`config.mk`:
```
export PLATFORM = asap7
export DESIGN_NAME = router_pkt_tx
export DESIGN_NICKNAME = d
export VERILOG_FILES = /design/src/rtl/router_pkg.sv /design/src/rtl/router_tx_buf.sv /design/src/rtl/router_pkt_tx.sv
export SDC_FILE = /design/constraint.sdc
export NUM_CORES = 1
export LEC_CHECK = 0
export BUFFER_PORTS_ARGS = -buffer_cell BUFx3_ASAP7_75t_R
export CAP_MARGIN = 20
export CORE_AREA = 1.5 1.5 26.7 26.9
export CORNER = BC
export DETAILED_ROUTE_END_ITERATION = 16
export DIE_AREA = 0 0 28.2 28.4
export GPL_ROUTABILITY_DRIVEN = 0
export PLACE_DENSITY = 0.81
export SLEW_MARGIN = 0
export SYNTH_ARGS = -nofsm -noshare
export SYNTH_HDL_FRONTEND = slang
export SYNTH_SLANG_ARGS = --single-unit
```
`constraint.sdc`:
```
# times in ps, capacitances in fF
create_clock -name clock -period 260 [get_ports clock]
set_clock_uncertainty 15 [all_clocks]
set_input_delay 13 -clock clock [delete_from_list [all_inputs] [get_ports clock]]
set_output_delay 13 -clock clock [all_outputs]
set_load 1 [all_outputs]
```
`src/rtl/router_pkg.sv`:
```
// Shared definitions for the router packet transmitter: FSM states,
// header field layout and command legality.
package router_pkg;

    localparam int MAX_LEN = 63;
    localparam int LEN_W   = 6;
    localparam int DEST_W  = 2;

    // Header byte layout: {len, dest}
    localparam int HDR_DEST_LSB = 0;
    localparam int HDR_DEST_MSB = 1;
    localparam int HDR_LEN_LSB  = 2;
    localparam int HDR_LEN_MSB  = 7;

    localparam logic [DEST_W-1:0] DEST_ILLEGAL = 2'b11;

    typedef enum logic [2:0] {
        IDLE,
        FILL,
        HDR,
        PAYLOAD,
        PARITY,
        GAP
    } tx_state_e;

    typedef struct packed {
        logic [LEN_W-1:0]  len;
        logic [DEST_W-1:0] dest;
    } tx_cmd_t;

    // Pack a command into its on-wire header byte.
    function automatic logic [7:0] make_hdr(input tx_cmd_t cmd);
        logic [7:0] hdr;
        hdr = '0;
        hdr[HDR_DEST_MSB:HDR_DEST_LSB] = cmd.dest;
        hdr[HDR_LEN_MSB:HDR_LEN_LSB]   = cmd.len;
        return hdr;
    endfunction

    // A command is illegal if it targets the unused port or carries no payload.
    function automatic logic cmd_illegal(input tx_cmd_t cmd);
        return (cmd.dest == DEST_ILLEGAL) || (cmd.len == '0);
    endfunction

endpackage

```
`src/rtl/router_tx_buf.sv`:
```
// Payload store for one packet: filled sequentially during FILL and
// drained sequentially during HDR/PAYLOAD. Read data is the byte at the
// read pointer, registered by the consumer.
module router_tx_buf
    import router_pkg::*;
#(
    parameter int DEPTH = MAX_LEN + 1,
    parameter int PTR_W = LEN_W
) (
    input  logic             clock,
    input  logic             reset,
    input  logic             clr,
    input  logic             wr_en,
    input  logic [7:0]       wr_data,
    input  logic             rd_en,
    output logic [7:0]       rd_data,
    output logic [PTR_W-1:0] wr_ptr,
    output logic [PTR_W-1:0] rd_ptr
);

    logic [7:0] mem [DEPTH];

    // Storage write; contents need no reset since pointers gate every read.
    always_ff @(posedge clock) begin
        if (wr_en) begin
            mem[wr_ptr] <= wr_data;
        end
    end

    // Pointer update; clr restarts both pointers for the next packet.
    always_ff @(posedge clock) begin
        if (reset || clr) begin
            wr_ptr <= '0;
            rd_ptr <= '0;
        end else begin
            if (wr_en) wr_ptr <= wr_ptr + 1'b1;
            if (rd_en) rd_ptr <= rd_ptr + 1'b1;
        end
    end

    assign rd_data = mem[rd_ptr];

endmodule

```
`src/rtl/router_pkt_tx.sv`:
```
// Router ingress packet transmitter. Buffers a full payload, then emits
// header, payload and XOR parity, holding each byte while the router is
// busy, followed by a fixed inter-packet gap. All outputs are registered.
module router_pkt_tx
    import router_pkg::*;
#(
    parameter int GAP_CYCLES = 2,
    parameter int MAX_LEN    = router_pkg::MAX_LEN
) (
    input  logic              clock,
    input  logic              reset,
    input  logic              cmd_valid,
    output logic              cmd_ready,
    input  logic [DEST_W-1:0] cmd_dest,
    input  logic [LEN_W-1:0]  cmd_len,
    input  logic              pl_valid,
    output logic              pl_ready,
    input  logic [7:0]        pl_data,
    input  logic              busy,
    output logic              pkt_valid,
    output logic [7:0]        data_out,
    output logic              tx_done,
    output logic              cmd_err
);

    tx_state_e        state;
    tx_cmd_t          cmd_q;
    tx_cmd_t          cmd_in;
    logic [7:0]       parity;
    logic [3:0]       gap_cnt;

    logic             wr_en;
    logic             rd_en;
    logic             clr;
    logic [7:0]       rd_data;
    logic [LEN_W-1:0] wr_ptr;
    logic [LEN_W-1:0] rd_ptr;
    logic             last_wr;
    logic             last_rd;

    assign cmd_in = '{len: cmd_len, dest: cmd_dest};

    // pl_ready is exactly the registered FILL indicator, so this is a clean accept.
    assign wr_en   = pl_valid && pl_ready;
    assign last_wr = (wr_ptr == cmd_q.len - 1'b1);
    // rd_ptr counts bytes already loaded into data_out; equal to len means the
    // last payload byte is on the wire.
    assign last_rd = (rd_ptr == cmd_q.len);
    assign rd_en   = !busy && ((state == HDR) || (state == PAYLOAD && !last_rd));
    assign clr     = (state == IDLE);

    router_tx_buf #(
        .DEPTH (MAX_LEN + 1),
        .PTR_W (LEN_W)
    ) u_buf (
        .clock   (clock),
        .reset   (reset),
        .clr     (clr),
        .wr_en   (wr_en),
        .wr_data (pl_data),
        .rd_en   (rd_en),
        .rd_data (rd_data),
        .wr_ptr  (wr_ptr),
        .rd_ptr  (rd_ptr)
    );

    // Transmit FSM with registered handshakes and byte outputs; busy only
    // gates advancement, so a held byte stays bit-stable.
    always_ff @(posedge clock) begin
        if (reset) begin
            state     <= IDLE;
            cmd_q     <= '0;
            parity    <= '0;
            gap_cnt   <= '0;
            cmd_ready <= 1'b0;
            pl_ready  <= 1'b0;
            pkt_valid <= 1'b0;
            data_out  <= '0;
            tx_done   <= 1'b0;
            cmd_err   <= 1'b0;
        end else begin
            tx_done <= 1'b0;
            cmd_err <= 1'b0;
            case (state)
                IDLE: begin
                    cmd_ready <= 1'b1;
                    if (cmd_valid && cmd_ready) begin
                        if (cmd_illegal(cmd_in)) begin
                            cmd_err <= 1'b1;
                        end else begin
                            cmd_q     <= cmd_in;
                            // Parity seeds with the header byte.
                            parity    <= make_hdr(cmd_in);
                            cmd_ready <= 1'b0;
                            pl_ready  <= 1'b1;
                            state     <= FILL;
                        end
                    end
                end
                FILL: begin
                    if (wr_en) begin
                        parity <= parity ^ pl_data;
                        if (last_wr) begin
                            pl_ready  <= 1'b0;
                            pkt_valid <= 1'b1;
                            data_out  <= make_hdr(cmd_q);
                            state     <= HDR;
                        end
                    end
                end
                HDR: begin
                    if (!busy) begin
                        data_out <= rd_data;
                        state    <= PAYLOAD;
                    end
                end
                PAYLOAD: begin
                    if (!busy) begin
                        if (last_rd) begin
                            pkt_valid <= 1'b0;
                            data_out  <= parity;
                            state     <= PARITY;
                        end else begin
                            data_out <= rd_data;
                        end
                    end
                end
                PARITY: begin
                    if (!busy) begin
                        tx_done  <= 1'b1;
                        data_out <= '0;
                        gap_cnt  <= 4'(GAP_CYCLES - 1);
                        state    <= GAP;
                    end
                end
                GAP: begin
                    if (gap_cnt == '0) begin
                        cmd_ready <= 1'b1;
                        state     <= IDLE;
                    end else begin
                        gap_cnt <= gap_cnt - 1'b1;
                    end
                end
                default: begin
                    state <= IDLE;
                end
            endcase
        end
    end

endmodule

```
`asap7_excerpts/config.mk`:
```
# From asap7/config.mk (excerpt)
# The design's config.mk overrides what is set with ?=.
export DONT_USE_CELLS          = *x1p*_ASAP7* *xp*_ASAP7*
export DONT_USE_CELLS          += SDF* ICG*
export PLACE_DENSITY ?= 0.60
export MIN_ROUTING_LAYER       ?= M2
export MIN_CLK_ROUTING_LAYER   ?= M4
export MAX_ROUTING_LAYER       ?= M7
```
`asap7_excerpts/tech.lef`:
```
# From asap7/lef/asap7_tech_1x_201209.lef (excerpt)
LAYER M1
  TYPE ROUTING ;
  DIRECTION VERTICAL ;
  PITCH 0.036 ;
  WIDTH 0.018 ;
END M1
LAYER M2
  TYPE ROUTING ;
  DIRECTION HORIZONTAL ;
  WIDTH 0.018 ;
  PITCH 0.045 0.036 ;
END M2
LAYER M3
  TYPE ROUTING ;
  DIRECTION VERTICAL ;
  PITCH 0.036 ;
  WIDTH 0.018 ;
END M3
LAYER M4
  TYPE ROUTING ;
  DIRECTION HORIZONTAL ;
  PITCH 0.048 ;
  WIDTH 0.024 ;
END M4
LAYER M5
  TYPE ROUTING ;
  DIRECTION VERTICAL ;
  PITCH 0.048 ;
  WIDTH 0.024 ;
END M5
LAYER M6
  TYPE ROUTING ;
  DIRECTION HORIZONTAL ;
  PITCH 0.064 ;
  WIDTH 0.032 ;
END M6
LAYER M7
  TYPE ROUTING ;
  DIRECTION VERTICAL ;
  PITCH 0.064 ;
  WIDTH 0.032 ;
  TYPE ROUTING ;
  DIRECTION VERTICAL ;
END M7
# From asap7/lef/asap7sc7p5t_28_R_1x_220121a.lef (excerpt)
SITE asap7sc7p5t
  CLASS CORE ;
  SIZE 0.054 BY 0.270 ;
END asap7sc7p5t
```
`asap7_excerpts/setRC.tcl`:
```
# From asap7/setRC.tcl (excerpt)
# Resistance in kohm and capacitance in fF, per um of wire. Final timing uses extracted values instead.
set_layer_rc -layer M2 -resistance 4.62311E-02 -capacitance 1.84542E-01
set_layer_rc -layer M3 -resistance 3.63251E-02 -capacitance 1.53955E-01
set_layer_rc -layer M4 -resistance 2.03083E-02 -capacitance 1.89434E-01
set_layer_rc -layer M5 -resistance 1.93005E-02 -capacitance 1.71593E-01
set_layer_rc -layer M6 -resistance 1.18619E-02 -capacitance 1.76146E-01
set_layer_rc -layer M7 -resistance 1.25311E-02 -capacitance 1.47030E-01
set_wire_rc -signal -resistance 3.23151E-02 -capacitance 1.73323E-01
set_wire_rc -clock -resistance 5.13971E-02 -capacitance 1.44549E-01
```
`asap7_excerpts/cells.lib`:
```
/* An excerpt, not the whole library; the values are those that the flow read. Cells: for some kinds
   of gate, the type with the most instances after synthesis of run 1. It also covers part of the
   worst setup path after layout of run 1. Delay tables are given for some arcs of that path, cut to
   the rows and columns near its slews and loads. Further tables are examples, with their first few
   index points only. Units and nominal conditions, the same in each file, are given once.
   Everything else is left out. */
/* asap7/lib/NLDM/asap7sc7p5t_AO_RVT_FF_nldm_211120.lib.gz */
library (asap7sc7p5t_AO_RVT_FF_nldm_211120) {
  delay_model : table_lookup;
  capacitive_load_unit (1,ff);
  leakage_power_unit : "1pW";
  time_unit : "1ps";
  voltage_unit : "1V";
  nom_temperature : 0;
  nom_voltage : 0.77;
  operating_conditions (PVT_0P77V_0C) {
    process : 1;
    temperature : 0;
    voltage : 0.77;
  }
  power_lut_template (power_template_7x7_x1) {
    variable_1 : input_transition_time;
    variable_2 : total_output_net_capacitance;
  }
  cell (AO21x1_ASAP7_75t_R) {
    area : 0.08748;
    leakage_power () {
      value : 82.0151;
    }
    pin (Y) {
      direction : output;
      function : "(A1 * A2) + (B)";
      internal_power () {
        related_pin : "B";
        when : "(!A1 * !A2)";
        rise_power (power_template_7x7_x1) {
          index_1 ("5, 10, 20");
          index_2 ("0.72, 1.44, 2.88");
          values ( \
            "0.124563, 0.130423, 0.135505", \
            "0.118582, 0.123404, 0.128664", \
            "0.11508, 0.119451, 0.125006" \
          );
        }
      }
    }
    pin (A1) {
      direction : input;
      capacitance : 0.620008;
    }
    pin (A2) {
      direction : input;
      capacitance : 0.634173;
    }
    pin (B) {
      direction : input;
      capacitance : 0.634463;
    }
  }
}
/* asap7/lib/NLDM/asap7sc7p5t_INVBUF_RVT_FF_nldm_220122.lib.gz */
library (asap7sc7p5t_INVBUF_RVT_FF_nldm_211120) {
  lu_table_template (delay_template_7x7_x1) {
    variable_1 : input_net_transition;
    variable_2 : total_output_net_capacitance;
  }
  cell (BUFx12f_ASAP7_75t_R) {
    area : 0.26244;
    pin (Y) {
      direction : output;
      function : "A";
      timing () {
        related_pin : "A";
        timing_sense : positive_unate;
        timing_type : combinational;
        cell_fall (delay_template_7x7_x1) {
          index_1 ("10, 20, 40");
          index_2 ("5.76, 11.52, 23.04");
          values ( \
            "13.8548, 15.603, 18.5397", \
            "16.8647, 18.6264, 21.5805", \
            "21.2243, 23.0763, 26.1282" \
          );
        }
      }
    }
    pin (A) {
      direction : input;
      capacitance : 2.60175;
    }
  }
}
/* asap7/lib/NLDM/asap7sc7p5t_OA_RVT_FF_nldm_211120.lib.gz */
library (asap7sc7p5t_OA_RVT_FF_nldm_211120) {
  lu_table_template (delay_template_7x7_x1) {
    variable_1 : input_net_transition;
    variable_2 : total_output_net_capacitance;
  }
  cell (OA211x2_ASAP7_75t_R) {
    area : 0.11664;
    pin (Y) {
      direction : output;
      function : "(A1 * B * C) + (A2 * B * C)";
      timing () {
        related_pin : "A2";
        timing_sense : positive_unate;
        timing_type : combinational;
        cell_fall (delay_template_7x7_x1) {
          index_1 ("5, 10");
          index_2 ("1.44, 2.88");
          values ( \
            "22.2619, 25.0591", \
            "23.5575, 26.3436" \
          );
        }
      }
    }
    pin (A1) {
      direction : input;
      capacitance : 0.541166;
    }
    pin (A2) {
      direction : input;
      capacitance : 0.570419;
    }
    pin (B) {
      direction : input;
      capacitance : 0.437017;
    }
    pin (C) {
      direction : input;
      capacitance : 0.447261;
    }
  }
}
/* asap7/lib/NLDM/asap7sc7p5t_SIMPLE_RVT_FF_nldm_211120.lib.gz */
library (asap7sc7p5t_SIMPLE_RVT_FF_nldm_250407) {
  lu_table_template (delay_template_7x7) {
    variable_1 : input_net_transition;
    variable_2 : total_output_net_capacitance;
  }
  cell (AND2x2_ASAP7_75t_R) {
    area : 0.08748;
    pin (Y) {
      direction : output;
      function : "(A * B)";
      timing () {
        related_pin : "B";
        timing_sense : positive_unate;
        timing_type : combinational;
        cell_fall (delay_template_7x7) {
          index_1 ("5, 10");
          index_2 ("1.44, 2.88, 5.76");
          values ( \
            "13.9294, 16.1726, 19.993", \
            "15.5715, 17.8149, 21.6388" \
          );
        }
      }
    }
    pin (A) {
      direction : input;
      capacitance : 0.565527;
    }
    pin (B) {
      direction : input;
      capacitance : 0.577011;
    }
  }
  cell (NOR2x1_ASAP7_75t_R) {
    area : 0.08748;
    cell_leakage_power : 45.8729;
    leakage_power () {
      value : 45.8729;
    }
    pin (Y) {
      direction : output;
      function : "(!A * !B)";
    }
    pin (A) {
      direction : input;
      capacitance : 1.08944;
    }
    pin (B) {
      direction : input;
      capacitance : 1.10419;
    }
  }
}
/* asap7/lib/NLDM/asap7sc7p5t_SEQ_RVT_FF_nldm_220123.lib */
library (asap7sc7p5t_SEQ_RVT_FF_nldm_220123) {
  lu_table_template (delay_template_7x7) {
    variable_1 : input_net_transition;
    variable_2 : total_output_net_capacitance;
  }
  power_lut_template (passive_power_template_7x1) {
    variable_1 : input_transition_time;
  }
  cell (DFFHQNx1_ASAP7_75t_R) {
    area : 0.2916;
    leakage_power () {
      value : 150.698;
    }
    pin (QN) {
      direction : output;
      function : "IQN";
    }
    pin (CLK) {
      direction : input;
      capacitance : 0.52201;
      internal_power () {
        when : "(!D * !QN)";
        fall_power (passive_power_template_7x1) {
          index_1 ("5, 10");
          values ( \
            "0.729938, 0.724046" \
          );
        }
      }
    }
    pin (D) {
      direction : input;
      capacitance : 0.62135;
    }
    ff (IQN,IQNN) {
      clocked_on : "CLK";
      next_state : "!D";
    }
  }
  cell (DFFHQNx3_ASAP7_75t_R) {
    area : 0.32076;
    pin (QN) {
      direction : output;
      function : "IQN";
      timing () {
        related_pin : "CLK";
        timing_sense : non_unate;
        timing_type : rising_edge;
        cell_fall (delay_template_7x7) {
          index_1 ("5, 10, 20, 40");
          index_2 ("2.88, 5.76, 11.52");
          values ( \
            "49.1891, 54.5272, 62.8761", \
            "50.7415, 56.0784, 64.429", \
            "53.4892, 58.8273, 67.1793", \
            "57.4321, 62.7642, 71.1176" \
          );
        }
      }
    }
    pin (CLK) {
      direction : input;
      capacitance : 0.522174;
    }
    pin (D) {
      direction : input;
      capacitance : 0.621641;
    }
    ff (IQN,IQNN) {
      clocked_on : "CLK";
      next_state : "!D";
    }
  }
}
```
-- Word-level counts from Yosys, hierarchy flattened
Memory sizes are Yosys's and may differ from the RTL's. A register that Yosys moved wholly into a read port is not among the register bits.
Cells that the tools add are included.
- flip-flop bits (word level): 48
- output and inout port bits: 13
- bits in writable memories: 512
- memories kept: 1
- memories (memory ; depth ; width ; read ports ; clocked after Yosys merged registers in ; write ports ; line ; text):
    u_buf.mem ; 64 ; 8 ; 1 ; 1 ; 1 ; router_tx_buf.sv:21 ; logic [7:0] mem [DEPTH];
- bitwise operators: 5
- reduce and logical (&&, ||, !) cells: 27
- equality and inequality tests: 18
- add/sub/neg operators: 4
- mux-type cells: 43
- operators with widths (cell ; count):
    2-to-1 mux 8 bit ; 9
    one-hot mux 8 bit (4 select lines) ; 1
    2-to-1 mux 3 bit ; 9
    != test 2 bit (second input constant) ; 9
    one-hot mux 3 bit (6 select lines) ; 1
    one-hot mux 8 bit (2 select lines) ; 1
    2-to-1 mux 1 bit ; 14
    adder 6 x 1 -> 6 bit (second input constant) ; 2
    equality test 6 bit ; 2
    2-to-1 mux 6 bit ; 2
    AND reduction 5 bit ; 2
    AND reduction 9 bit ; 1
    2-to-1 mux 4 bit ; 2
    one-hot mux 4 bit (2 select lines) ; 1
    nonzero test 2 bit ; 4
    bitwise XOR 8 bit ; 1
    equality test 3 x 2 -> 1 bit (second input constant) ; 2
    equality test 3 bit (second input constant) ; 2
    logical NOT 6 bit ; 1
    one-hot mux 1 bit (2 select lines) ; 3
    AND reduction 3 bit ; 2
    AND reduction 6 bit ; 1
    subtractor 6 x 1 -> 6 bit (second input constant) ; 1
    logical AND 1 bit ; 4
    14 further kinds ; 20

-- Depth between registers and ports, before layout
Gate-level depths: netlist of run 1.
- depth after elaboration: 7
- mapped depth: 10

-- By module
From an unflattened synthesis of run 1, not the netlist that was laid out.
- cell total of the unflattened synthesis: 3091
- area total of the unflattened synthesis: 390.642 um^2
- modules (own cells, without submodules) (module ; sequential area each (um^2) ; area each (um^2) ; instances ; cells an instance):
    router_tx_buf ; 154.548 ; 355.679 ; 1 ; 2815
    router_pkt_tx ; 10.498 ; 34.963 ; 1 ; 276

-- Least setup slack after synthesis of run 1
Ideal clock, no wire load.
- kind: register to register
- start: reg u_buf.wr_ptr[2]
- end: reg state[0]
- slack: 10.0 ps
- cell stages (with the launch flop): 9
- arrival: 219.9 ps
- period minus slack after synthesis: 250.0 ps
- cells stage by stage: DFFHQNx1 > BUFx6f > XOR2x1 > AND5x2 > OR3x1 > AO31x2 > AND5x2 > OA211x2 > OA21x2
- longest elaborated chain between the ends: 3
- RTL lines (element ; line ; text):
    from (decl) ; router_tx_buf.sv:17 ; output logic [PTR_W-1:0] wr_ptr,
    from (signal assigned) ; router_tx_buf.sv:36 ; if (wr_en) wr_ptr <= wr_ptr + 1'b1;
    equality test 6 bit ; router_pkt_tx.sv:45 ; assign last_wr = (wr_ptr == cmd_q.len - 1'b1);
    != test 2 bit (no line) ; -- ;
    AND reduction 9 bit (no line) ; -- ;
    to (signal assigned) ; router_pkt_tx.sv:71 ; state <= IDLE;
    to (signal assigned) ; router_pkt_tx.sv:96 ; state <= FILL;
    to (signal assigned) ; router_pkt_tx.sv:107 ; state <= HDR;
    to (decl) ; router_pkt_tx.sv:26 ; tx_state_e state;
Every way passes these cells.
A chain may end at the register's enable or synchronous reset.

-- Cells and area after synthesis of run 1, for the excerpt's cell types
- cells by type (library cell ; count ; area of all instances (um^2)):
    DFFHQNx1 ; 566 ; 165.046
    AO21x1 ; 551 ; 48.201
    NOR2x1 ; 440 ; 38.491
    OA211x2 ; 181 ; 21.112
    AND2x2 ; 135 ; 11.810
    types not in the excerpt (36) ; 1194 ; 109.292
    all cells ; 3067 ; 393.952

-- Slew, load and delay along the final worst setup path of run 1
Extracted parasitics: loads include the wires, and delays are computed at the effective capacitance, not at the whole load.
- kind: register to register
- clock arrival at the launching flip-flop: 75.7 ps
- arcs (library cell ; arc ; edges ; input wire delay (ps) ; slew at the input (ps) ; load capacitance (fF) ; cell delay (ps)):
    DFFHQNx3 ; CLK->QN ; rise->fall ; 0.0 ; 13.7 ; 4.90 ; 55.4
    BUFx12f ; A->Y ; fall->fall ; 0.3 ; 26.4 ; 17.45 ; 20.1
    BUFx12f ; A->Y ; fall->fall ; 3.9 ; 18.4 ; 13.44 ; 16.7
    BUFx12f ; A->Y ; fall->fall ; 3.9 ; 16.8 ; 6.16 ; 15.8
    AND2x2 ; B->Y ; fall->fall ; 0.9 ; 7.6 ; 0.75 ; 13.7
    AO21x1 ; B->Y ; fall->fall ; 0.1 ; 5.8 ; 1.04 ; 16.1
    OA221x2 ; A1->Y ; fall->fall ; 0.1 ; 9.3 ; 0.82 ; 26.1
    AO221x1 ; B2->Y ; fall->fall ; 0.1 ; 8.4 ; 3.39 ; 28.0
    AND4x1 ; C->Y ; fall->fall ; 1.5 ; 23.7 ; 0.82 ; 17.1
    OA211x2 ; A2->Y ; fall->fall ; 0.1 ; 7.0 ; 1.25 ; 22.4
    NOR2x1 ; B->Y ; fall->rise ; 0.1 ; 10.6 ; 0.76 ; 7.6
- arrival: 325.4 ps
- data required time: 310.8 ps
- slack: -14.6 ps

==> impl_results.md, run 1 <==
* Hold violation total from the final report at 0
* Maximum achievable frequency at 3640 MHz
* Port buffer count at 33
* Worst hold path type: in -> reg
* WL M4 at 1220 um
* Setup Viol. Count Final at 8
* Number of global-route vias before repair at 24,209
* Cell chain of the critical path: BUFx12f -> BUFx12f -> BUFx12f -> AND2x2 -> AO21x1 -> OA221x2 -> AO221x1 -> AND4x1 -> OA211x2 -> NOR2x1
* Clock Tree Root: BUFx8_ASAP7_75t_R
* Largest net degree at the start of global routing at 35
* Critical path start-end classification: reg -> reg
* Gate family responsible for the most delay along the worst path: compound AO/OA/AOI/OAI gates
* Syn Std Cell Area at 394 um2
* Number of primary I/O pins at 34
* Slowest cell delay on critical path at roughly 55 ps
* Share of total power in combinational logic at 15.7%
* Kind of start point of the critical path: flop
* Post-synthesis sequential element count at 566
* Cell Pwr Density at roughly 16,000 nW/um2
* Int Pwr at 5.18 mW
* TritonCTS clock tree: built
* Diodes inserted at 0
* Tcrit/Tclk final at 106%
* Synthesized netlist net count at ~3,100
* Vias after detailed routing at roughly 28,000
* Synth area leader: DFFHQNx1_ASAP7_75t_R
* Cell at the slowest stage of the critical path: DFFHQNx3_ASAP7_75t_R
* Part of the Yosys area used for sequential elements at 41.9%
* Average via count per standard cell at 8.15
* Number of instances in the placed design at 3,191
* Headroom to the max-slew limit at ~53%
* Routed length per placed instance at ~2.7 um
* Final cell count without fillers at approximately 3,400
* Number of buffers inserted during clock tree synthesis at 29
* Start point of the worst hold path: pl_data[7]
* Hold WS at 3.12 ps
* All-Layer GR Usage at 13.2%
* Final design area excluding fillers at 423 um2
* Switching part of the total at roughly 26%
* Multi-input gate area in the final layout at 200 um2
* Die outline area at 801 um2
* Count of distinct cell types in the synthesized netlist at 41
* Overall die height at 28.4 um
* Initial DRC count at between 700 and 800
* Worst-case clock buffer depth at 3
* Shortest clock period the worst path allows after layout at 275 ps
* Antenna Nets Post-Route at 0
* Number of violations of the max-capacitance limit at 0
* M3 wire len at 4530 um
* Largest cells by area after synthesis: DFFHQNx1_ASAP7_75t_R, AO21x1_ASAP7_75t_R, NOR2x1_ASAP7_75t_R
* Result of the run: finished with violations
* Post-layout worst setup margin at -14.6 ps
* Std cell rows at 93
* Clock sink total at 566
* Tightest Pin Transition at ~150 ps
* Initial standard-cell utilization of the core at 62.3%
* DRC violations left at 0
* Arr. time, crit path at approximately 330 ps
* Power share of the sequential group at 49.6%
* Clock latency of the later-clocked register in the worst-skew pair at around 80 ps
* Final wirelength at 9090 um
* Total power after layout at approximately 7.0 mW
* Mean post-synth cell area at 0.128 um2
* Post-placement cell area at between 300 and 400 um2
* Routed length on M2 at 3060 um
* Final Net Count at around 3,100
* Core box area at 632 um2
* Filler cells at ~2,900
* Cell mode on critical path: BUFx12f_ASAP7_75t_R
* Ratio of cells with drive above 1 in the final layout at 27.3%
* Pre-CTS WS at -12.3 ps
* Remaining global-route overflow at 0
* IR Drop Worst-Case VDD at 9.38 mV
* Synth warn at 1
* Area added between synthesis and finish at 7.47%
* Area taken by flip-flops and latches at 165 um2
* Share of the synthesized area in the top cell type at 41.9%
* CTS HTree Levels at 1
* Total iterations of the first detailed-routing run at 5
* Worst Path Max Fanout at 7
* Count of buffer and inverter cells on the critical path at 3
* Clock network fraction of design power at 34.7%
* Clock transition at the registers of the reported paths at 16 ps
* Setup repair after global routing missed its margin: true
* DP Wirelength at between 5000 and 6000 um
* Worst Setup End Kind: flop
* Horizontal extent of the die at 28.2 um
* Post-synthesis cell count at 3,067
* Power spent charging and discharging nets at approximately 1.8 mW
* Number of pins exceeding their max-slew limit in the final report at 0
* Required time of the critical path at 311 ps
* Leak Pwr at 306 nW
* First-pass GRT wire length at around 14,000 um
* Violated checks: setup timing
[per-layer routing]
| metal | global-route usage, % | share of wire [%] | vias to the layer above |
|---|---|---|---|
| M6 | 0 | 0 | 0 |
| M2 | 30.8 | 34 | 14900 |
| M3 | 27.8 | 50 | 2065 |
| M5 | 2.48 | 3.1 | 0 |
| M7 | 0 | 0 | - |
| M1 | - | - | 10402 |
| M4 | 2.63 | 13 | 154 |
[kinds of logic after synthesis]
kind of cell | share of synthesized area (%)
AOI/OAI and AO/OA | 28.2
xor gates and xnor gates | 0.577
adders and majority gates | 0.0333
buffers and inverters | 7.36
DFF | 41.9
and+or+nand+nor | 21.9
[worst paths after layout]
kind,to,slack (ps),depth (start not counted)
setup / recovery,data_out[7]$_SDFFE_PP0P_,-15,10
hold reg to reg,u_buf.mem[3][4]$_DFFE_PP_,30,2
hold / removal,u_buf.mem[30][7]$_DFFE_PP_,3,6
setup reg to reg,data_out[7]$_SDFFE_PP0P_,-15,10
[power by group through the flow]
| stage | sequential (mW) | combinational (mW) | clock (mW) |
|---|---|---|---|
| floorplan | 3.55 | 0.811 | 0 |
| global placement | 3.57 | 0.968 | 0 |
| detailed placement | 3.57 | 0.976 | 0 |
| CTS | 3.46 | 1.05 | 2.42 |
| global route | 3.45 | 1.12 | 2.50 |
| finish | 3.45 | 1.09 | 2.42 |
[worst reg2reg max path, stage by stage, from the launching register on]
cell	delay [ps]
DFFHQNx3_ASAP7_75t_R	55
BUFx12f_ASAP7_75t_R	20
BUFx12f_ASAP7_75t_R	21
BUFx12f_ASAP7_75t_R	20
AND2x2_ASAP7_75t_R	15
AO21x1_ASAP7_75t_R	16
OA221x2_ASAP7_75t_R	26
AO221x1_ASAP7_75t_R	28
AND4x1_ASAP7_75t_R	19
OA211x2_ASAP7_75t_R	22
NOR2x1_ASAP7_75t_R	8
[layout by cell type (no fill, tap or decap), types with 34 or more instances in the layout]
master                  n
AND2x2_ASAP7_75t_R    130
AND3x1_ASAP7_75t_R     60
AO21x1_ASAP7_75t_R    551
AO221x1_ASAP7_75t_R    34
BUFx2_ASAP7_75t_R     122
BUFx3_ASAP7_75t_R     111
DFFHQNx1_ASAP7_75t_R  561
INVx1_ASAP7_75t_R     204
NAND2x1_ASAP7_75t_R   246
NOR2x1_ASAP7_75t_R    440
OA211x2_ASAP7_75t_R   181
OA21x2_ASAP7_75t_R     90
OAI21x1_ASAP7_75t_R    99
OR2x2_ASAP7_75t_R      40
[synthesized netlist by cell type, drive strengths merged]
| master | n |
|---|---|
| AND2 | 135 |
| OA22 | 8 |
| NOR2 | 440 |
| AO31 | 2 |
| AOI21 | 4 |
| OAI21 | 99 |
| XOR2 | 4 |
| AND4 | 18 |
| OR4 | 3 |
| OA211 | 181 |
| AOI221 | 1 |
| OA21 | 90 |
| AO211 | 1 |
| OR3 | 21 |
| NOR3 | 1 |
| BUF | 266 |
| OR5 | 1 |
| AOI211 | 32 |
| XNOR2 | 10 |
| INV | 207 |
| DFFHQN | 566 |
| OR2 | 40 |
| NAND2 | 248 |
| AO32 | 2 |
| AND3 | 60 |
| AO221 | 34 |
| OA221 | 32 |
| OAI22 | 1 |
| AO21 | 551 |
| AND5 | 4 |
| OA31 | 1 |
| MAJ | 1 |
| NAND3 | 3 |
[area by class of cell]
cell class / instances / area share (%)
clock buffer: 47 / 2.76
sequential: 566 / 39.0
timing repair buffer: 291 / 6.99
inverter: 207 / 2.16
clock inverter: 6 / 0.172
multi-input combinational: 2028 / 47.3
tap: 233 / 1.60
[stage by stage]
| stage | setup TNS, ps | utilization (%) |
|---|---|---|
| global route | -126 | 67.0 |
| global placement | -69.9 | 62.9 |
| floorplan | 0 | - |
| CTS | -29.6 | 66.6 |
| detailed placement | -82.4 | 62.9 |
| finish | -98.0 | 67.0 |
[sequential cells by signal, indices dropped and copies added, names as in the netlist, named ones only]
signal and flops:
u_buf.rd_ptr 6, cmd_ready 1, u_buf.mem 512, pkt_valid 1, gap_cnt 4, parity 8, pl_ready 1, u_buf.wr_ptr 6
data_out 8, state 3, tx_done 1, cmd_err 1, cmd_q 8
[what timing repair did]
item / in CTS / in global routing
cloned: 5 / 6
setup endpoints to repair: 8 / 19
pin swaps: 0 / 30
endpoints found under the hold margin: 489 / 0
gates resized for setup: 14 / 32
setup buffers: 5 / 1
hold buffers: 118 / 0
Note: power is estimated with default switching activity, not from simulation.
==> inputs of run 2 (changes only) <==
- PLACE_DENSITY: 0.81 -> 0.87
- SETUP_SLACK_MARGIN: default -> 50.0
==> run 2 against run 1 <==
  * The run still ends with setup timing unresolved
  * Utilization rose by 5.8 points
  * Worst hold slack worse by 0.45 ps
  * Final cell count up 3.2%
  * Critical path type unchanged
  * Largest cell class unchanged
  * First-iteration DRC count is 43% higher
  * Cell area increased by 8.7%
  * Sequential power is essentially flat
  * Register-to-register slack worse by 7 ps
  * Critical endpoint is now data_out[6]$_SDFFE_PP0P_
==> impl_results.md, run 2 (synthesis gave the netlist of run 1 again) <==
* Most frequent cells in the layout: DFFHQNx1_ASAP7_75t_R, AO21x1_ASAP7_75t_R, NOR2x1_ASAP7_75t_R
* M3 wire len at 5460 um
* Pre-CTS WS at -4.69 ps
* Arr. time, crit path at 338 ps
* Leak Pwr at around 360 nW
* TritonCTS clock tree: built
* Post-layout worst setup margin at -21.5 ps
* Diodes inserted at 0
* Tightest Pin Transition at between 150 and 200 ps
* Hold Crit Depth at 8
* Number of buffers inserted during clock tree synthesis at 29
* Area added between synthesis and finish at 16.8%
* Final Net Count at 3,252
* Number of global-route vias before repair at 25,951
* Number of primary I/O pins at 34
* Number of flip-flops under the largest register name at roughly 500
* Most common cell after layout, fill and taps aside: DFFHQNx1_ASAP7_75t_R
* Setup repair after global routing missed its margin: true
* Routed length on M2 at 3050 um
* Kind of start point of the critical path: flop
* Std cell rows at 93
* WL M4 at 1970 um
* Hold violation total from the final report at 0
* Antenna Nets Post-Route at 0
* Result of the run: finished with violations
* Routed length per placed instance at 3.20 um
* Clock Tree Root: BUFx8_ASAP7_75t_R
* Highest metal layer used by the detailed router: M7
* Capture endpoint of the worst hold path: parity[4]$_SDFFE_PP0P_
* Cell Pwr Density at about 16,000 nW/um2
* Maximum achievable frequency at 3550 MHz
* Tcrit/Tclk final at 108%
* Hold WS at 2.67 ps
* Headroom to the max-slew limit at 38.3%
* DP Wirelength at 5840 um
* All-Layer GR Usage at approximately 15%
* CTS HTree Levels at 1
* Total power after layout at about 7.3 mW
* Remaining global-route overflow at 0
* Worst setup slack for register-to-register paths at -21 ps
* Clock latency of the later-clocked register in the worst-skew pair at 84 ps
* IR Drop Worst-Case VDD at 9.52 mV
* Vias after detailed routing at 30,720
* Clock transition at the registers of the reported paths at around 25 ps
* Clock sink total at 566
* Setup Total Neg Slack at -144 ps
* Average via count per standard cell at 8.81
* Number of violations of the max-capacitance limit at 0
* Critical path start-end classification: reg -> reg
* Ratio of cells with drive above 1 in the final layout at 37.5%
* Initial standard-cell utilization of the core at approximately 62%
* Number of pins exceeding their max-slew limit in the final report at 0
* Start point of the worst hold path: pl_data[4]
* Final wirelength at 11,200 um
* Horizontal extent of the die at 28.2 um
* Register ranked first by flip-flop count: u_buf.mem
* Port buffer count at 33
* Overall die height at 28.4 um
* DRC violations left at 0
* Critical R2R Capture: data_out[6]$_SDFFE_PP0P_
* Shortest clock period the worst path allows after layout at approximately 280 ps
* Total iterations of the first detailed-routing run at 5
* Worst Setup End Kind: flop
* Setup Viol. Count Final at 8
* Largest net degree at the start of global routing at 51
* Final design area excluding fillers at approximately 460 um2
* Worst Path Max Fanout at 39
* Violated checks: setup timing
* Required time of the critical path at 316 ps
* Die outline area at 801 um2
* Worst hold path type: in -> reg
* Initial DRC count at 1,067
* Worst-case clock buffer depth at 3
* Core box area at 632 um2
* Reg2Reg Depth at 9
* Post-placement cell area at 399 um2
* First-pass GRT wire length at around 15,000 um
[run 2: changes by cell type in the layout (fill, tap and decap cells not counted), sizes merged]
cell   before  now
NAND2     248  254
AND2      135  172
OAI21      99  100
INV       212  219
BUF       338  396
[run 2: power breakdown]
part	internal, mW	leakage, nW	switching (mW)
logic	0.581	269	0.628
registers	3.39	74.6	0.0834
clock network	1.39	13.3	1.24
total	5.36	357	1.95
[run 2: how the worst max path moves through the flow]
stage          slack [ps]                  endpoint             startpoint  cells after the start
2_1_floorplan          19     state[0]$_SDFFE_PP0P_  cmd_q[4]$_SDFFE_PP0P_                      8
3_3_place_gp           -3  data_out[0]$_SDFFE_PP0P_                   flop                      9
3_5_place_dp           -5  data_out[4]$_SDFFE_PP0P_                   flop                      9
4_1_cts                -3  data_out[3]$_SDFFE_PP0P_                   flop                      9
5_1_grt               -19  data_out[6]$_SDFFE_PP0P_                   flop                      9
6_report              -21  data_out[6]$_SDFFE_PP0P_                   flop                      9
[run 2: layout make-up]
| type | count | area (um2) |
|---|---|---|
| Clock buffer | 41 | 12.2 |
| Clock inverter | 13 | 1.52 |
| Fill cell | 2115 | 172 |
| Inverter | 207 | 9.42 |
| Multi-Input combinational cell | 2072 | 225 |
| Sequential cell | 566 | 165 |
| Tap cell | 233 | 6.79 |
| Timing Repair Buffer | 355 | 40.3 |
[run 2: through the flow]
step                instances  util [%]
finish                   3487      72.8
global placement         3165      63.1
detailed placement       3165      63.1
floorplan                3067         -
global route             3487      72.8
CTS                      3417      69.6
[run 2: metal layers]
| metal | track usage (%) | vias up |
|---|---|---|
| M1 | - | 10666 |
| M2 | 32.1 | 16087 |
| M3 | 30.1 | 3361 |
| M4 | 4.80 | 562 |
| M5 | 4.37 | 32 |
| M6 | 0.0914 | 12 |
| M7 | 0.0561 | - |
[run 2: what timing repair did]
item,CTS,global route
resized for setup,213,244
endpoints found under the hold margin,494,13
pin swaps,38,36
hold buffers,122,5
setup endpoints to repair,549,558
setup buffers,31,44
gates cloned,45,21
[run 2: critical path: stages, from the launching register on]
cell	delay, ps
DFFHQNx3_ASAP7_75t_R	63
BUFx12f_ASAP7_75t_R	23
BUFx12f_ASAP7_75t_R	17
OR2x2_ASAP7_75t_R	30
OAI21x1_ASAP7_75t_R	7
AOI211x1_ASAP7_75t_R	19
AO221x1_ASAP7_75t_R	30
AND4x1_ASAP7_75t_R	14
OA211x2_ASAP7_75t_R	22
NOR2x1_ASAP7_75t_R	8
==> inputs of run 3 (changes only) <==
- CAP_MARGIN: 20 -> default
- CORE_AREA: 1.5 1.5 26.7 26.9 -> 1.5 1.5 33 33.2
- DIE_AREA: 0 0 28.2 28.4 -> 0 0 34.5 34.7
- PLACE_DENSITY: 0.87 -> 0.63
==> run 3 against run 2 <==
  * The run still ends with setup timing unresolved
  * Largest power group unchanged
  * Critical endpoint unchanged
  * Cell area grew 1.9%
  * Setup slack gained 6.7 ps
  * Sequential power is essentially flat
==> impl_results.md, run 3 (synthesis gave the netlist of run 1 again) <==
* Number of primary I/O pins at 34
* Initial standard-cell utilization of the core at roughly two fifths
* Clock transition at the registers of the reported paths at 17 ps
* Most common cell after layout, fill and taps aside: DFFHQNx1_ASAP7_75t_R
* Number of pins exceeding their max-slew limit in the final report at 0
* Hold WS at 3.00 ps
* Worst Path Max Fanout at 8
* Setup repair after global routing missed its margin: true
* Area added between synthesis and finish at 19.0%
* Reg2Reg Depth at 10
* Overall die height at 34.7 um
* DRC violations left at 0
* TritonCTS clock tree: built
* Number of global-route vias before repair at 25,135
* Worst Setup End Kind: flop
* Most frequent cells in the layout: DFFHQNx1_ASAP7_75t_R, AO21x1_ASAP7_75t_R, NOR2x1_ASAP7_75t_R
* Leak Pwr at 364 nW
* Diodes inserted at 0
* Post-layout worst setup margin at -14.8 ps
* Remaining global-route overflow at 0
* Int Pwr at 5.29 mW
* Tcrit/Tclk final at 106%
* Critical R2R Capture: data_out[6]$_SDFFE_PP0P_
* Register ranked first by flip-flop count: u_buf.mem
* Maximum achievable frequency at 3640 MHz
* All-Layer GR Usage at 9.98%
* Horizontal extent of the die at between 30 and 40 um
* Required time of the critical path at 308 ps
* Power share of the sequential group at 48.4%
* Shortest clock period the worst path allows after layout at 275 ps
* Routed length per placed instance at 2.97 um
* Average via count per standard cell at 8.11
* Tightest Pin Transition at about 150 ps
* Number of buffers inserted during clock tree synthesis at 29
* Clock latency of the later-clocked register in the worst-skew pair at 82 ps
* M2 Track Usage GR at around a quarter
* Filler cells at approximately 4,400
* Hold violation total from the final report at 0
* Die outline area at approximately 1200 um2
* Final Net Count at approximately 3,300
* Core box area at 986 um2
* IR Drop Worst-Case VDD at 8.82 mV
* Gr busiest metal: M2
* Kind of start point of the critical path: flop
* Arr. time, crit path at 323 ps
* Hold Crit Depth at 6
* Clock Tree Root: BUFx8_ASAP7_75t_R
* Final core area utilization at 47.6%
* Antenna Nets Post-Route at 0
* Number of flip-flops under the largest register name at 512
* Initial DRC count at 806
* Ratio of cells with drive above 1 in the final layout at 38.6%
* Cell Pwr Density at approximately 15,000 nW/um2
* Violated checks: setup timing
* Setup Viol. Count Final at 8
* Final design area excluding fillers at 469 um2
* Worst setup slack for register-to-register paths at -15 ps
* Post-placement cell area at 403 um2
* Critical path start-end classification: reg -> reg
* Std cell rows at 116
* Port buffer count at 33
* DP Wirelength at 6330 um
* CTS HTree Levels at 1
* Headroom to the max-slew limit at between 50% and 60%
* Capture endpoint of the worst hold path: u_buf.mem[30][1]$_DFFE_PP_
* Pre-CTS WS at -18.1 ps
* Final wirelength at roughly 11,000 um
* Share of total power in combinational logic at 16.0%
* Number of instances in the placed design at 3,263
* Clock sink total at about 570
* Power spent charging and discharging nets at 1.84 mW
* First-pass GRT wire length at around 15,000 um
* Total iterations of the first detailed-routing run at 7
* Largest net degree at the start of global routing at 37
* M3 demand-to-capacity share in global routing at 20.2%
* Result of the run: finished with violations
* Switching part of the total at 25.9%
* Start point of the worst hold path: pl_data[1]
* Worst-case clock buffer depth at 3
* Worst hold path type: in -> reg
* Global-route track usage on M4 at 1.98%
* Clock network fraction of design power at 35.5%
* Vias after detailed routing at 29,336
* Number of violations of the max-capacitance limit at 0
* Final cell count without fillers at 3,617
==> run 3: cell types whose count changed in the layout (fill, tap and decap cells not counted), sizes merged <==
cell     delta
CKINVDC     -1
OAI21       -1
BUF        +69
INV         +1
OA31        +1
AND4        +1
AND2        +2
==> run 3: routing by layer <==
metal	up-vias	routed length [um]
M1	10817	-
M2	16444	4110
M3	1907	5270
M4	168	1180
M5	0	195
M6	0	0
M7	-	0
==> run 3: final cells by class <==
class / instances / area [um2] / share of cell area, %
well taps: 291 / 8.49 / 1.81
inverters: 207 / 9.45 / 2.01
repair inverters: 1 / 0.0729 / 0.0155
flip-flops and latches: 566 / 165 / 35.2
clock inverters: 12 / 0.991 / 0.211
repair buffers: 424 / 47.7 / 10.2
clock buffers: 41 / 11.8 / 2.52
multi-input cells: 2075 / 225 / 48.0
==> run 3: power by group through the flow <==
stage          clock (mW)  combinational, mW  sequential, mW
2_1_floorplan           0              0.843            3.55
3_3_place_gp            0              0.973            3.57
3_5_place_dp            0              0.978            3.57
4_1_cts              2.54               1.10            3.45
5_1_grt              2.63               1.17            3.45
6_report             2.53               1.14            3.45
==> run 3: per-stage QoR <==
step | TNS (ps) | power, mW
floorplan | 0 | 4.40
global placement | -109 | 4.55
detailed placement | -116 | 4.55
CTS | -31.8 | 7.09
global route | -107 | 7.25
finish | -95.5 | 7.13
==> run 3: repair_timing <==
item	4_1_cts	5_1_grt
resized for setup	240	290
pin swaps	66	82
gates cloned	49	24
endpoints found under the hold margin	528	13
endpoints found under the setup margin	533	545
setup buffers	47	52
hold buffers	124	5
==> run 3: critical path: stages, from the launching register on <==
cell and delay (ps):
DFFHQNx3_ASAP7_75t_R 52, BUFx6f_ASAP7_75t_R 19, BUFx12f_ASAP7_75t_R 15, BUFx12f_ASAP7_75t_R 15
AND2x4_ASAP7_75t_R 13, AO21x1_ASAP7_75t_R 18, OA221x2_ASAP7_75t_R 28, AO221x1_ASAP7_75t_R 29
AND4x1_ASAP7_75t_R 16, OA211x2_ASAP7_75t_R 23, NOR2x1_ASAP7_75t_R 7
==> run 3: how the worst max path moves through the flow <==
stage                          startpoint                        to  cells past startpoint
finish                               flop  data_out[6]$_SDFFE_PP0P_                     10
floorplan           cmd_q[4]$_SDFFE_PP0P_     state[0]$_SDFFE_PP0P_                      8
global placement                     flop  data_out[6]$_SDFFE_PP0P_                      9
detailed placement                   flop  data_out[5]$_SDFFE_PP0P_                      9
CTS                                  flop  data_out[6]$_SDFFE_PP0P_                     10
global route                         flop  data_out[6]$_SDFFE_PP0P_                     10
